==> src/rtl/scene_mixer_if.sv <==
// Purpose: bundles the compositor inputs (layers, screen colours, game events) and its pixel/mode outputs.
// Latency: none, wiring only.
// Backpressure: none; the pixel stream runs at full rate with no ready path.
interface scene_mixer_if #(
    parameter int NUM_LAYERS = 8,
    parameter int RGB_W      = 12
);
    localparam int IDX_W = (NUM_LAYERS > 1) ? $clog2(NUM_LAYERS) : 1;

    logic [NUM_LAYERS-1:0]       layer_en;
    logic [NUM_LAYERS-1:0]       layer_key_en;
    logic [NUM_LAYERS*RGB_W-1:0] layer_rgb;
    logic [RGB_W-1:0]            background_rgb;
    logic [RGB_W-1:0]            start_rgb;
    logic [RGB_W-1:0]            end_rgb;
    logic                        frame_start;
    logic                        start_key;
    logic                        game_over;

    logic [RGB_W-1:0]            pix_rgb;
    logic                        hit_valid;
    logic [IDX_W-1:0]            hit_layer;
    logic [1:0]                  mode;
    logic                        game_rst;

    // Upstream side: element judges, video timing and the VGA driver.
    modport master (
        output layer_en, layer_key_en, layer_rgb, background_rgb, start_rgb, end_rgb,
               frame_start, start_key, game_over,
        input  pix_rgb, hit_valid, hit_layer, mode, game_rst
    );

    // The mixer itself.
    modport slave (
        input  layer_en, layer_key_en, layer_rgb, background_rgb, start_rgb, end_rgb,
               frame_start, start_key, game_over,
        output pix_rgb, hit_valid, hit_layer, mode, game_rst
    );
endinterface

==> src/rtl/scene_mixer.sv <==
// Purpose: priority-composites NUM_LAYERS keyed layers over a background and runs the START/PLAY/OVER screen FSM.
// Latency: 2 clk from layer inputs to pix_rgb/hit_*; mode changes only on frame_start cycles.
// Backpressure: none; accepts one pixel per clock, requests are held in a one-entry pending flag.
module scene_mixer #(
    parameter int               NUM_LAYERS      = 8,
    parameter int               RGB_W           = 12,
    parameter logic [RGB_W-1:0] KEY_COLOR       = '0,
    parameter int               END_HOLD_FRAMES = 120
) (
    input  logic          clk,
    input  logic          rst,
    scene_mixer_if.slave  bus
);
    localparam int IDX_W  = (NUM_LAYERS > 1) ? $clog2(NUM_LAYERS) : 1;
    localparam int HOLD_W = (END_HOLD_FRAMES > 0) ? $clog2(END_HOLD_FRAMES + 1) : 1;
    localparam logic [HOLD_W-1:0] HOLD_LOAD = HOLD_W'(END_HOLD_FRAMES);

    typedef enum logic [1:0] {
        MODE_START = 2'd0,
        MODE_PLAY  = 2'd1,
        MODE_OVER  = 2'd2
    } mode_t;

    mode_t              mode, mode_nxt;
    logic               pend_vld, pend_nxt;
    logic [HOLD_W-1:0]  hold_cnt, hold_nxt;
    logic               go_armed;
    logic               in_play_q;
    logic               game_rst_q;
    logic               req;
    logic               pend_eff;

    // Stage-1 winner search and registers.
    logic               win_found;
    logic [IDX_W-1:0]   win_idx;
    logic [RGB_W-1:0]   win_rgb;
    logic               s1_found;
    logic [IDX_W-1:0]   s1_idx;
    logic [RGB_W-1:0]   s1_rgb;
    logic [RGB_W-1:0]   s1_bg;
    logic [RGB_W-1:0]   s1_start;
    logic [RGB_W-1:0]   s1_end;
    mode_t              s1_mode;

    // Stage-2 output registers.
    logic [RGB_W-1:0]   pix_q;
    logic               hit_vld_q;
    logic [IDX_W-1:0]   hit_layer_q;

    // Screen FSM next state: latch the request for this mode, apply it only on frame_start.
    always_comb begin
        mode_nxt = mode;
        pend_nxt = pend_vld;
        hold_nxt = hold_cnt;
        req      = 1'b0;
        unique case (mode)
            MODE_START: req = bus.start_key;
            MODE_PLAY:  req = bus.game_over && go_armed;
            MODE_OVER:  req = bus.start_key && (hold_cnt == '0);
            default:    req = 1'b0;
        endcase
        pend_eff = pend_vld || req;
        if (bus.frame_start) begin
            pend_nxt = 1'b0;
            unique case (mode)
                MODE_START: begin
                    if (pend_eff) mode_nxt = MODE_PLAY;
                end
                MODE_PLAY: begin
                    if (pend_eff) begin
                        mode_nxt = MODE_OVER;
                        hold_nxt = HOLD_LOAD;
                    end
                end
                MODE_OVER: begin
                    if (pend_eff)
                        mode_nxt = MODE_PLAY;
                    else if (hold_cnt == '0)
                        mode_nxt = MODE_START;
                    else
                        hold_nxt = hold_cnt - HOLD_W'(1);
                end
                default: mode_nxt = MODE_START;
            endcase
        end else begin
            pend_nxt = pend_eff;
        end
    end

    // Screen FSM state, pending request and OVER hold counter.
    always_ff @(posedge clk or negedge rst) begin
        if (!rst) begin
            mode     <= MODE_START;
            pend_vld <= 1'b0;
            hold_cnt <= '0;
        end else begin
            mode     <= mode_nxt;
            pend_vld <= pend_nxt;
            hold_cnt <= hold_nxt;
        end
    end

    // game_over is only trusted after it has been seen low in this PLAY session; game_rst fires the cycle after PLAY entry.
    always_ff @(posedge clk or negedge rst) begin
        if (!rst) begin
            go_armed   <= 1'b0;
            in_play_q  <= 1'b0;
            game_rst_q <= 1'b0;
        end else begin
            go_armed   <= (mode == MODE_PLAY) && (go_armed || !bus.game_over);
            in_play_q  <= (mode == MODE_PLAY);
            game_rst_q <= (mode == MODE_PLAY) && !in_play_q;
        end
    end

    // Lowest-index qualifying layer wins; keyed layers showing KEY_COLOR are see-through.
    always_comb begin
        win_found = 1'b0;
        win_idx   = '0;
        win_rgb   = '0;
        for (int i = NUM_LAYERS - 1; i >= 0; i--) begin
            if (bus.layer_en[i] &&
                !(bus.layer_key_en[i] && (bus.layer_rgb[i*RGB_W +: RGB_W] == KEY_COLOR))) begin
                win_found = 1'b1;
                win_idx   = IDX_W'(i);
                win_rgb   = bus.layer_rgb[i*RGB_W +: RGB_W];
            end
        end
    end

    // Stage 1: capture the winner, the screen colours and the mode seen by this pixel.
    always_ff @(posedge clk or negedge rst) begin
        if (!rst) begin
            s1_found <= 1'b0;
            s1_idx   <= '0;
            s1_rgb   <= '0;
            s1_bg    <= '0;
            s1_start <= '0;
            s1_end   <= '0;
            s1_mode  <= MODE_START;
        end else begin
            s1_found <= win_found;
            s1_idx   <= win_idx;
            s1_rgb   <= win_rgb;
            s1_bg    <= bus.background_rgb;
            s1_start <= bus.start_rgb;
            s1_end   <= bus.end_rgb;
            s1_mode  <= mode;
        end
    end

    // Stage 2: pick the final pixel by screen mode; hits are only reported in PLAY.
    always_ff @(posedge clk or negedge rst) begin
        if (!rst) begin
            pix_q       <= '0;
            hit_vld_q   <= 1'b0;
            hit_layer_q <= '0;
        end else begin
            hit_vld_q   <= 1'b0;
            hit_layer_q <= '0;
            unique case (s1_mode)
                MODE_START: pix_q <= s1_start;
                MODE_PLAY: begin
                    if (s1_found) begin
                        pix_q       <= s1_rgb;
                        hit_vld_q   <= 1'b1;
                        hit_layer_q <= s1_idx;
                    end else begin
                        pix_q <= s1_bg;
                    end
                end
                default: pix_q <= s1_end;
            endcase
        end
    end

    assign bus.pix_rgb   = pix_q;
    assign bus.hit_valid = hit_vld_q;
    assign bus.hit_layer = hit_layer_q;
    assign bus.mode      = mode;
    assign bus.game_rst  = game_rst_q;
endmodule

==> src/flat_wrapper.sv <==
// flat-port wrapper written by rule: the top's interface ports become plain ports
module scene_mixer_flat 
#(
    parameter int               NUM_LAYERS      = 8,
    parameter int               RGB_W           = 12,
    parameter logic [RGB_W-1:0] KEY_COLOR       = '0,
    parameter int               END_HOLD_FRAMES = 120
)
  (clk, rst, bus_layer_en, bus_layer_key_en, bus_layer_rgb, bus_background_rgb, bus_start_rgb, bus_end_rgb, bus_frame_start, bus_start_key, bus_game_over, bus_pix_rgb, bus_hit_valid, bus_hit_layer, bus_mode, bus_game_rst);
  scene_mixer_if #(.NUM_LAYERS(NUM_LAYERS), .RGB_W(RGB_W)) bus_i ();
  input  logic clk;
  input  logic rst;
  input wire logic [$bits(bus_i.layer_en)-1:0] bus_layer_en;
  input wire logic [$bits(bus_i.layer_key_en)-1:0] bus_layer_key_en;
  input wire logic [$bits(bus_i.layer_rgb)-1:0] bus_layer_rgb;
  input wire logic [$bits(bus_i.background_rgb)-1:0] bus_background_rgb;
  input wire logic [$bits(bus_i.start_rgb)-1:0] bus_start_rgb;
  input wire logic [$bits(bus_i.end_rgb)-1:0] bus_end_rgb;
  input wire logic [$bits(bus_i.frame_start)-1:0] bus_frame_start;
  input wire logic [$bits(bus_i.start_key)-1:0] bus_start_key;
  input wire logic [$bits(bus_i.game_over)-1:0] bus_game_over;
  output wire logic [$bits(bus_i.pix_rgb)-1:0] bus_pix_rgb;
  output wire logic [$bits(bus_i.hit_valid)-1:0] bus_hit_valid;
  output wire logic [$bits(bus_i.hit_layer)-1:0] bus_hit_layer;
  output wire logic [$bits(bus_i.mode)-1:0] bus_mode;
  output wire logic [$bits(bus_i.game_rst)-1:0] bus_game_rst;
  assign bus_i.layer_en = bus_layer_en;
  assign bus_i.layer_key_en = bus_layer_key_en;
  assign bus_i.layer_rgb = bus_layer_rgb;
  assign bus_i.background_rgb = bus_background_rgb;
  assign bus_i.start_rgb = bus_start_rgb;
  assign bus_i.end_rgb = bus_end_rgb;
  assign bus_i.frame_start = bus_frame_start;
  assign bus_i.start_key = bus_start_key;
  assign bus_i.game_over = bus_game_over;
  assign bus_pix_rgb = bus_i.pix_rgb;
  assign bus_hit_valid = bus_i.hit_valid;
  assign bus_hit_layer = bus_i.hit_layer;
  assign bus_mode = bus_i.mode;
  assign bus_game_rst = bus_i.game_rst;
  scene_mixer #(.NUM_LAYERS(NUM_LAYERS), .RGB_W(RGB_W), .KEY_COLOR(KEY_COLOR), .END_HOLD_FRAMES(END_HOLD_FRAMES)) u_core (.clk(clk), .rst(rst), .bus(bus_i));
endmodule
==> config.mk <==
export PLATFORM = asap7
export DESIGN_NAME = scene_mixer_flat
export DESIGN_NICKNAME = d
export VERILOG_FILES = /design/src/rtl/scene_mixer_if.sv /design/src/rtl/scene_mixer.sv /design/src/flat_wrapper.sv
export SDC_FILE = /design/constraint.sdc
export NUM_CORES = 1
export LEC_CHECK = 0
export BUFFER_PORTS_ARGS = -buffer_cell BUFx4_ASAP7_75t_R
export CORE_ASPECT_RATIO = 1.75
export CORE_MARGIN = 1
export CORE_UTILIZATION = 30
export CORNER = TC
export CTS_BUF_LIST = BUFx2_ASAP7_75t_R BUFx4_ASAP7_75t_R BUFx8_ASAP7_75t_R
export DETAILED_ROUTE_END_ITERATION = 8
export PLACE_DENSITY = 0.54
export SETUP_SLACK_MARGIN = 40.0
export SLEW_MARGIN = 20
export SYNTH_ARGS = -nofsm -noshare
export SYNTH_HDL_FRONTEND = slang
export SYNTH_SLANG_ARGS = --single-unit
==> constraint.sdc <==
# times in ps, capacitances in fF
create_clock -name clk -period 370 [get_ports clk]
set_clock_uncertainty 20 [all_clocks]
set_input_delay 18.5 -clock clk [delete_from_list [all_inputs] [get_ports clk]]
set_output_delay 18.5 -clock clk [all_outputs]
set_load 2 [all_outputs]
======== Word-level counts from Yosys, hierarchy flattened ========
Cells that the tools add are included.
word-level totals
  bits in registers ....................... 83
  input bits .............................. 153
  output and inout bits ................... 19
operators by class
  add/sub/neg operators ................... 1
  eq/ne operators ......................... 8
  multiplexer cells ....................... 41
  reductions and logical operators ........ 46
operators by type and width
  kind                   number
  $mux W12               9
  $logic_not A12 Y1      8
  $mux W3                10
  $pmux W12 S2           1
  $mux W7                3
  $logic_and A1 B1 Y1    20
  $pmux W7 S2            1
  $mux W1                11
  $logic_not A1 Y1       10
  $mux W2                4
  $logic_not A7 Y1       1
  $sub A7 B1 Y7 const B  1
  $pmux W2 S3            1
  $reduce_and A5 Y1      1
  $eq A2 B1 Y1 const B   2
  $logic_not A2 Y1       2
  $ne A2 B1 Y1 const B   2
  $ne A2 B2 Y1 const B   2
  $reduce_and A4 Y1      1
  $ne A3 B1 Y1 const B   1
  $pmux W1 S3            1
  $eq A2 B2 Y1 const B   1
  $logic_or A1 B1 Y1     2
  $reduce_bool A2 Y1     1

======== Longest topological paths before layout ========
Gate-level depths: netlist of the first run.
  depth after elaboration ................. 12
  mapped depth ............................ 7
  gate-level depth less buffers ........... 6

======== Least setup slack after synthesis of the first run ========
Ideal clock, no wire load.
  path kind ............................... reg2reg
  from .................................... register u_core.hold_cnt[0]
  to ...................................... register u_core.hold_cnt[3]
  arrival ................................. 272.6 ps
  required time ........................... 331.0 ps
  slack ................................... 58.3 ps
  cell stages (with the launch flop) ...... 8
  buffers on the path ..................... 1
  period minus slack after synthesis ...... 311.7 ps
  path through ............................ DFFASRHQNx1 > AND4x1 > NAND3x1 > AND4x1 > OA21x2 > BUFx2 > AO21x1 > OA31x2
between the ends
  cells in the longest elaborated chain, start to end .. 6
  elaborated cells between the ends (all ways) .. 12
ends and longest elaborated chain
  element                                                                RTL line           RTL
  start: declaration                                                     scene_mixer.sv:26  logic [HOLD_W-1:0] hold_cnt, hold_nxt;
  start signal: assignment                                               scene_mixer.sv:99  hold_cnt <= hold_nxt;
  parallel branches: the longest is 6 deep, another holds $sub A7 B1 Y7  n/a
Several ways; the timed one is not identified. The select of a mux whose other input is x is not followed.
A chain may end at the register's enable or synchronous reset.

======== Worst setup path after layout of the first run ========
  from .................................... register u_core.hold_cnt[2]
  to ...................................... register u_core.hold_cnt[3]
Same word-level chain as after synthesis.

==> summary.md, run 1 <==
| Metric | Value |
|---|---|
| Clock-pin slew on the worst setup and hold paths | 28 ps |
| Hold Path Class | in2reg |
| Slew Limit Fails | 0 |
| Compound-gate portion of the synthesized area | 24.7% |
| I/O pin count | 172 |
| Crit Path Class | reg2reg |
| DR WL/cell | 1.91 um |
| H-tree depth | 3 |
| DP Cell Count | 857 |
| # port buffers | 171 |
| Mean number of vias per cell | 5.85 |
| Req. time, crit path | 398 ps |
| Final TNS setup | 0 ps |
| Adder-cell share of the synthesized area | 0% |
| Setup-failing EPs final | 0 |
| Core footprint | 222 um^2 |
| Hold slack | 4.94 ps |
| Filler cells | 1,157 |
| Main combinational cell family by area after synthesis | compound AO/OA/AOI/OAI gates |
| CP Capture Type | register |
| Nets | 1,082 |
| Mean post-synth cell area | 0.142 um^2 |
| Worst-Margin Slew | 132 ps |
| Mapped cell area | 67.7 um^2 |
| Detail Route Antenna Nets | 0 |
| Synth area leader | DFFASRHQNx1 |
| Worst slew margin | 58.7% |
| Ys async rst share | 100% |
| Gr usage total | 8.68% |
| Clock Path Buffers | 2 |
| Simple-gate area share of the yosys netlist | 20.6% |
| Synth top area share | 46.5% |
| Critical Path Start Type | register |
| Count leader, synth | DFFASRHQNx1 |
| Vias | 6,321 |
| Leakage | 78.0 nW |
| Yosys reg bits | 83 |
| Yosys warnings | 1 |
| Max_cap viols | 0 |
| Total wire length | 2060 um |
| # diodes | 0 |
| Routed M2 length | 638 um |
| Fmax | 3.17 GHz |
| Final Hold Fails | 0 |
| Ratio of cells with drive above 1 in the final layout | 51.2% |
| Max Fanout on Critical Path | 9 |
| Chip width | 13.4 um |
| Starting density of the core | 30.4% |
| Dominant cells by area after synthesis | DFFASRHQNx1, AO221x1, OA21x2 |
| RSZ-0062 raised after global routing | no |
| Fraction of the yosys area taken by sequential cells | 46.5% |
| DP Wirelength | 1640 um |
| TritonCTS Buffers | 9 |
| WL M4 | 172 um |
| Power density cells | 7660 mW/mm^2 |
| Max Used Layer | M5 |
| Grt ovf | 0 |
| Layout Cells excl Fill | 1,080 |
| Layout area overhead | 59.9% |
| First-pass GRT wire length | 3230 um |
| Ys flop type | DFFASRHQNx1 |
| R2R setup slack | 55 ps |
| Yosys cell types | 33 |
| XOR/XNOR Fraction of Synth Area | 0% |
| Ratio of final minimum period to clock period | 85.2% |
| Status | completed |
| Die area | 292 um^2 |
| Die extent in y | 21.9 um |
| DR DRC count | 0 |
| Gate Count Post-Synth | 477 |
| Minimum clock period | 315 ps |
| M3 wire length | 1180 um |
| Pin count of the biggest net entering global routing | 84 |
| Most frequent cells after synthesis | DFFASRHQNx1, INVx1, OA21x2 |
| Number of global-route vias before repair | 6,386 |
| CTS tree | built |
| VDD IR max | 6.30 mV |
| Clock sinks | 83 |
| Pre-antenna DRT Iters | 4 |
| Initial drt markers | 107 |
| # rows | 73 |
| Clock insertion delay at the later pin of the skew report | 66 ps |
| GPL Wtd Cong | 0.576 |
| Worst Path Arrival | 343 ps |
| Root Buffer | BUFx4 |
==> layer usage <==
layer | global-route usage [%] | vias to the layer above
M5 | 2.75 | 0
M3 | 20.8 | 346
M6 | 0 | 0
M2 | 15.1 | 3385
M4 | 3.10 | 76
M1 | - | 2514
M7 | 0 | -
==> power by group <==
group          total (W)  switching, W  internal, W
combinational   0.000352      0.000157     0.000195
clock           0.000157     0.0000948    0.0000626
sequential      0.000320     0.0000322     0.000288
total           0.000829      0.000284     0.000546
==> sequential cells by signal, indices dropped and copies added, names as in the netlist, 2 cells and up <==
register and flops:
u_core.s1_bg 12, u_core.s1_start 12, u_core.bus.mode 2, u_core.s1_idx 3, u_core.s1_end 12, u_core.bus.pix_rgb 12
u_core.hold_cnt 7, u_core.s1_mode 2, u_core.s1_rgb 12, u_core.bus.hit_layer 3
==> per-stage QoR <==
stage	power (W)	setup WS (ps)	area (um^2)	utilization (%)
final	0.000829	54.6	108	48.7
after detailed placement	0.000634	39.4	91.4	41.1
after global routing	0.000862	40.4	108	48.7
after floorplan	0.000514	58.3	71.3	-
after CTS	0.000823	48.2	106	47.6
after global placement	0.000631	40.5	91.4	41.1
==> repair_timing <==
action | 4_1_cts | 5_1_grt
hold buffers | 175 | 29
endpoints found under the hold margin | 143 | 17
setup endpoints to repair | 0 | 1
setup buffers | 0 | 3
==> critical path, cell delays in order (launching register included) <==
cell	delay [ps]
DFFASRHQNx1	76
AND4x1	56
NAND3x1	18
AND4x1	26
OA21x2	41
NAND2x1	28
OA31x2	31
==> cells by family (layout without fill, tap and decap cells) <==
logic type | after synthesis | count (layout)
other cells | 1 | 83
buf+inv | 103 | 478
compound gates | 141 | 141
flops | 83 | 83
simple gates | 149 | 149
==> final cells by class <==
| type | instances | area, um^2 | share of cell area, % |
|---|---|---|---|
| inverters | 79 | 3.46 | 3.19 |
| tie cells | 83 | 3.63 | 3.35 |
| clock buffers | 11 | 1.17 | 1.08 |
| repair buffers | 383 | 33.1 | 30.6 |
| well taps | 146 | 4.26 | 3.93 |
| multi-input cells | 290 | 30.7 | 28.3 |
| clock inverters | 5 | 0.452 | 0.418 |
| flip-flops and latches | 83 | 31.5 | 29.1 |
==> cells in the final DEF, fill, tap and decap left out, types with 15 or more instances in the layout <==
| master | synthesis | final |
|---|---|---|
| OR3x1 | 21 | 21 |
| INVx1 | 79 | 79 |
| NAND2x1 | 29 | 29 |
| AO221x1 | 32 | 32 |
| AND3x1 | 31 | 31 |
| OAI21x1 | 19 | 19 |
| BUFx4 | 0 | 180 |
| AO21x1 | 20 | 20 |
| OA21x2 | 40 | 40 |
| TIEHIx1 | 1 | 83 |
| BUFx2 | 17 | 204 |
| DFFASRHQNx1 | 83 | 83 |
| OR4x1 | 15 | 15 |
==> worst paths after layout <==
| path | end | startpoint | depth (start not counted) |
|---|---|---|---|
| setup / recovery | u_core.hold_cnt[3] | u_core.hold_cnt[2] | 6 |
| hold reg to reg | u_core.bus.hit_layer[1] | u_core.s1_idx[1] | 1 |
| setup reg to reg | u_core.hold_cnt[3] | u_core.hold_cnt[2] | 6 |
| max in group asynchronous | u_core.bus.hit_valid | rst | 5 |
| min in group asynchronous | u_core.s1_end[3] | rst | 5 |
| hold / removal | u_core.s1_end[10] | bus_end_rgb[10] | 5 |
No activity file was read; power rests on OpenSTA's default activity.
==> inputs of run 2 (changes only) <==
==> constraint.sdc (replaced) <==
# times in ps, capacitances in fF
create_clock -name clk -period 360 [get_ports clk]
set_clock_uncertainty 20 [all_clocks]
set_input_delay 18 -clock clk [delete_from_list [all_inputs] [get_ports clk]]
set_output_delay 18 -clock clk [all_outputs]
set_load 2 [all_outputs]
==> summary.md, run 2 (same netlist as run 1, synthesis figures left out) <==
| Metric | Value |
|---|---|
| Leading cell type in the layout, fill and taps excluded | BUFx2 |
| Finished Core Util | 49.0% |
| DR WL/cell | 1.93 um |
| DR DRC count | 0 |
| Grt ovf | 0 |
| Power density cells | 7780 mW/mm^2 |
| First-pass GRT wire length | 3230 um |
| Nets | 1,092 |
| Root Buffer | BUFx4 |
| Ratio of final minimum period to clock period | 85.5% |
| Slew Limit Fails | 0 |
| Vias | 6,455 |
| Post-Place Setup Slack | 35.5 ps |
| Placed inst area | 91.5 um^2 |
| Pin count of the biggest net entering global routing | 84 |
| Gr usage total | 8.77% |
| Clock sinks | 83 |
| H-tree depth | 3 |
| RSZ-0062 raised after global routing | no |
| Clock-pin slew on the worst setup and hold paths | 26 ps |
| CTS tree | built |
| # diodes | 0 |
| Leakage | 78.5 nW |
| Core footprint | 222 um^2 |
| Number of global-route vias before repair | 6,441 |
| Worst Path Arrival | 337 ps |
| # rows | 73 |
| VDD IR max | 5.16 mV |
| Die area | 292 um^2 |
| Ratio of cells with drive above 1 in the final layout | 51.9% |
| Status | completed |
| Req. time, crit path | 389 ps |
| CP Capture Type | register |
| Fmax | 3.25 GHz |
| Minimum clock period | 308 ps |
| Filler cells | 1,200 |
| Starting density of the core | 30.4% |
| GPL Wtd Cong | 0.574 |
| Worst Slack Setup Final | 52.2 ps |
| Clock Path Buffers | 2 |
| Final TNS setup | 0 ps |
| Most frequent cells in the layout | BUFx2, BUFx4, DFFASRHQNx1, TIEHIx1, INVx1 |
| Max_cap viols | 0 |
| Final Hold Fails | 0 |
| Setup-failing EPs final | 0 |
| Crit Path Class | reg2reg |
| Seq. cell area | 31.5 um^2 |
| Max Fanout on Critical Path | 9 |
| Chip width | 13.4 um |
| I/O pin count | 172 |
| Critical Path Start Type | register |
| # port buffers | 171 |
| Total wire length | 2110 um |
| Pre-antenna DRT Iters | 5 |
| Mean number of vias per cell | 5.92 |
| Multi-input logic area | 30.7 um^2 |
| Clock insertion delay at the later pin of the skew report | 66 ps |
| Hold Path Class | in2reg |
| DP Wirelength | 1670 um |
| Die extent in y | 21.9 um |
| Worst slew margin | 48.4% |
| Overall power | 0.000847 W |
| Initial drt markers | 113 |
| Layout area overhead | 61.0% |
| Detail Route Antenna Nets | 0 |
| TritonCTS Buffers | 9 |
| Worst-Margin Slew | 165 ps |
| Design area | 109 um^2 |
==> run 2: changes by cell type in the layout (fill, tap and decap cells not counted) <==
cell / delta
AND4x1: -1
AND4x2: +1
BUFx2: +10
BUFx3: -1
INVx1: -1
INVx2: +2
INVx4: +1
INVx6: -1
==> run 2: final cells by class <==
class	instances	area share, %
clock inverter	6	0.442
timing repair buffer	393	31.1
sequential	83	28.9
inverter	79	3.19
multi-input combinational	290	28.2
clock buffer	10	1.00
tie	83	3.33
tap	146	3.91
==> run 2: per-layer routing <==
metal,global-route usage (%),wire length (um)
M2,14.3,636
M6,0,0
M3,21.0,1190
M5,3.12,84
M4,3.73,199
M7,0,0
==> run 2: worst paths after layout <==
path	startpoint	endpoint	slack [ps]	depth (start not counted)
max	u_core.hold_cnt[2]	u_core.hold_cnt[3]	52	6
min	bus_start_rgb[0]	u_core.s1_start[0]	5	5
max reg2reg	u_core.hold_cnt[2]	u_core.hold_cnt[3]	52	6
min reg2reg	u_core.s1_idx[2]	u_core.bus.hit_layer[2]	34	1
max in group asynchronous	rst	u_core.s1_start[10]	257	5
min in group asynchronous	rst	u_core.bus.pix_rgb[3]	6	5
==> run 2: what timing repair did <==
item / in CTS / in global routing
endpoints found under the setup margin: 0 / 3
hold buffers: 176 / 39
endpoints found under the hold margin: 143 / 24
setup buffers: 0 / 1
==> run 2: where the power goes <==
part	switching [W]	total, W	internal [W]
logic	0.000161	0.000361	0.000200
clock network	0.0000963	0.000158	0.0000616
registers	0.0000326	0.000329	0.000296
==> run 2: per-stage QoR <==
stage	std cells	hold slack [ps]
finish	1090	5.22
global route	1090	0.457
CTS	1050	-30.1
detailed placement	858	10.6
global placement	858	10.6
floorplan	559	-23.2
==> run 2: worst max-delay path, stage by stage (launching register included) <==
cell and delay, ps:
DFFASRHQNx1 76, AND4x2 53, NAND3x1 15, AND4x1 25
OA21x2 41, NAND2x1 28, OA31x2 31
==> inputs of run 3 (changes only) <==
--- a/config.mk
+++ b/config.mk
@@ -6,13 +6,15 @@
 export NUM_CORES = 1
 export LEC_CHECK = 0
 export BUFFER_PORTS_ARGS = -buffer_cell BUFx4_ASAP7_75t_R
+export CELL_PAD_IN_SITES_DETAIL_PLACEMENT = 1
+export CELL_PAD_IN_SITES_GLOBAL_PLACEMENT = 2
 export CORE_ASPECT_RATIO = 1.75
 export CORE_MARGIN = 1
 export CORE_UTILIZATION = 30
 export CORNER = TC
 export CTS_BUF_LIST = BUFx2_ASAP7_75t_R BUFx4_ASAP7_75t_R BUFx8_ASAP7_75t_R
 export DETAILED_ROUTE_END_ITERATION = 8
-export PLACE_DENSITY = 0.54
+export PLACE_DENSITY = 0.76
 export SETUP_SLACK_MARGIN = 40.0
 export SLEW_MARGIN = 20
 export SYNTH_ARGS = -nofsm -noshare
==> constraint.sdc (replaced) <==
# times in ps, capacitances in fF
create_clock -name clk -period 300 [get_ports clk]
set_clock_uncertainty 20 [all_clocks]
set_input_delay 15 -clock clk [delete_from_list [all_inputs] [get_ports clk]]
set_output_delay 15 -clock clk [all_outputs]
set_load 2 [all_outputs]
==> summary.md, run 3 (same netlist as run 1, synthesis figures left out) <==
| Metric | Value |
|---|---|
| # port buffers | 171 |
| Hold slack | 3.34 ps |
| Clock sinks | 83 |
| Worst-Margin Slew | 115 ps |
| Gr usage total | 10.0% |
| Crit Path Class | reg2reg |
| Max Fanout on Critical Path | 7 |
| Grt ovf | 0 |
| Finished Core Util | 50.6% |
| Slew Limit Fails | 0 |
| M3 wire length | 1490 um |
| Worst path cell trace | AND2x2 -> NAND3x1 -> AND4x1 -> OA21x2 -> AO21x1 -> OA31x2 |
| Chip width | 13.4 um |
| Max_cap viols | 0 |
| Starting density of the core | 30.4% |
| R2R setup slack | 25 ps |
| Clock-pin slew on the worst setup and hold paths | 27 ps |
| Bufs and invs on worst path | 0 |
| Worst hold stages | 5 |
| Ratio of final minimum period to clock period | 91.6% |
| Routed M2 length | 728 um |
| Pin count of the biggest net entering global routing | 57 |
| Layout Cells excl Fill | 1,132 |
| Hold_sp | bus_layer_rgb[17] |
| Mean number of vias per cell | 5.91 |
| Setup-failing EPs final | 0 |
| RSZ-0062 raised after global routing | yes |
| Worst Path Arrival | 303 ps |
| DP Wirelength | 1840 um |
| DR WL/cell | 2.23 um |
| I/O pin count | 172 |
| CP Capture Type | register |
| Design area | 113 um^2 |
| CTS tree | built |
| Die area | 292 um^2 |
| Clock insertion delay at the later pin of the skew report | 66 ps |
| Largest stage delay, worst path | 63 ps |
| DR DRC count | 0 |
| Leakage | 83.8 nW |
| WL M4 | 188 um |
| Pre-antenna DRT Iters | 4 |
| Initial drt markers | 145 |
| First-pass GRT wire length | 3640 um |
| Reg-to-Reg Start | u_core.hold_cnt[5] |
| Placed inst area | 93.1 um^2 |
| Hold Path End | u_core.s1_rgb[5] |
| Clock Path Buffers | 2 |
| Worst r2r dst | u_core.hold_cnt[3] |
| Number of global-route vias before repair | 6,786 |
| Critical Path Start Type | register |
| TritonCTS Buffers | 9 |
| Layout area overhead | 66.4% |
| Ratio of cells with drive above 1 in the final layout | 54.1% |
| # diodes | 0 |
| Leading cell type in the layout, fill and taps excluded | BUFx2 |
| VDD IR max | 6.31 mV |
| Hold Path Class | in2reg |
| Most frequent cells in the layout | BUFx2, BUFx4, DFFASRHQNx1, TIEHIx1, INVx1 |
| Slowest cell on the critical path | DFFASRHQNx1 |
| H-tree depth | 3 |
| Detail Route Antenna Nets | 0 |
| DP Cell Count | 872 |
| # rows | 73 |
| GPL Wtd Cong | 0.575 |
| Filler cells | 1,649 |
| Worst slew margin | 64.0% |
| Worst Reg-to-Reg Cells | 6 |
| Nets | 1,134 |
| Fmax | 3.64 GHz |
| Req. time, crit path | 328 ps |
| Final Hold Fails | 0 |
| Status | completed |
| Power density cells | 9400 mW/mm^2 |
| Total wire length | 2520 um |
| Die extent in y | 21.9 um |
| Vias | 6,693 |
| Core footprint | 222 um^2 |
| Root Buffer | BUFx4 |
| Minimum clock period | 275 ps |
| CP delay by family, top | compound AO/OA/AOI/OAI gates |
run 3: cell types whose count changed in the layout (fill, tap and decap cells not counted), sizes merged:
cell  before  now
BUF      403  446
INV       85   84
run 3: layout make-up:
| type | instances | area [um^2] | share of cell area (%) |
|---|---|---|---|
| inverter | 79 | 3.47 | 3.08 |
| clock buffer | 11 | 1.17 | 1.04 |
| clock inverter | 5 | 0.335 | 0.298 |
| sequential | 83 | 31.5 | 27.9 |
| tap | 146 | 4.26 | 3.78 |
| tie | 83 | 3.63 | 3.22 |
| timing repair buffer | 435 | 37.6 | 33.3 |
| multi-input combinational | 290 | 30.7 | 27.3 |
run 3: routing by layer:
metal / part of all wire (%) / GRT usage (%) / vias to the layer above
M7: 0 / 0 / -
M2: 29 / 15.9 / 3641
M3: 59 / 24.9 / 354
M4: 7.5 / 3.70 / 80
M6: 0 / 0 / 0
M1: - / - / 2618
M5: 4.5 / 3.65 / 0
run 3: worst max path at each step:
stage | startpoint | endpoint | depth (start not counted)
finish | u_core.hold_cnt[5] | u_core.hold_cnt[3] | 6
global route | u_core.hold_cnt[5] | u_core.hold_cnt[3] | 6
CTS | u_core.hold_cnt[4] | u_core.hold_cnt[3] | 6
detailed placement | bus_layer_rgb[40] | u_core.s1_rgb[2] | 8
global placement | bus_layer_rgb[40] | u_core.s1_rgb[2] | 8
floorplan | u_core.hold_cnt[0] | u_core.hold_cnt[3] | 7
run 3: repair_timing:
action | in CTS | in global routing
setup buffers | 8 | 3
setup endpoints to repair | 7 | 14
hold buffers | 180 | 53
hold endpoints to repair | 144 | 26
pin swaps | 9 | 3
resized for setup | 0 | 1
run 3: where the power goes:
| part | internal, W | switching [W] |
|---|---|---|
| Combinational | 0.000268 | 0.000222 |
| Clock | 0.0000737 | 0.000111 |
| Sequential | 0.000355 | 0.0000281 |
run 3: through the flow:
stage / power [W] / TNS [ps] / setup slack [ps]
finish: 0.00106 / 0 / 25.2
global route: 0.00110 / 0 / 17.8
CTS: 0.00104 / 0 / 25.6
detailed placement: 0.000803 / -0.659 / -0.659
global placement: 0.000797 / 0 / 0.0475
floorplan: 0.000636 / 0 / 10.2
run 3: worst register-to-register path: cells and delay by family, from the launching register on:
kind / cells / stage delay, ps
flip-flops: 1 / 63
AO/OA/AOI/OAI: 3 / 90
AND/OR/NAND/NOR: 3 / 86
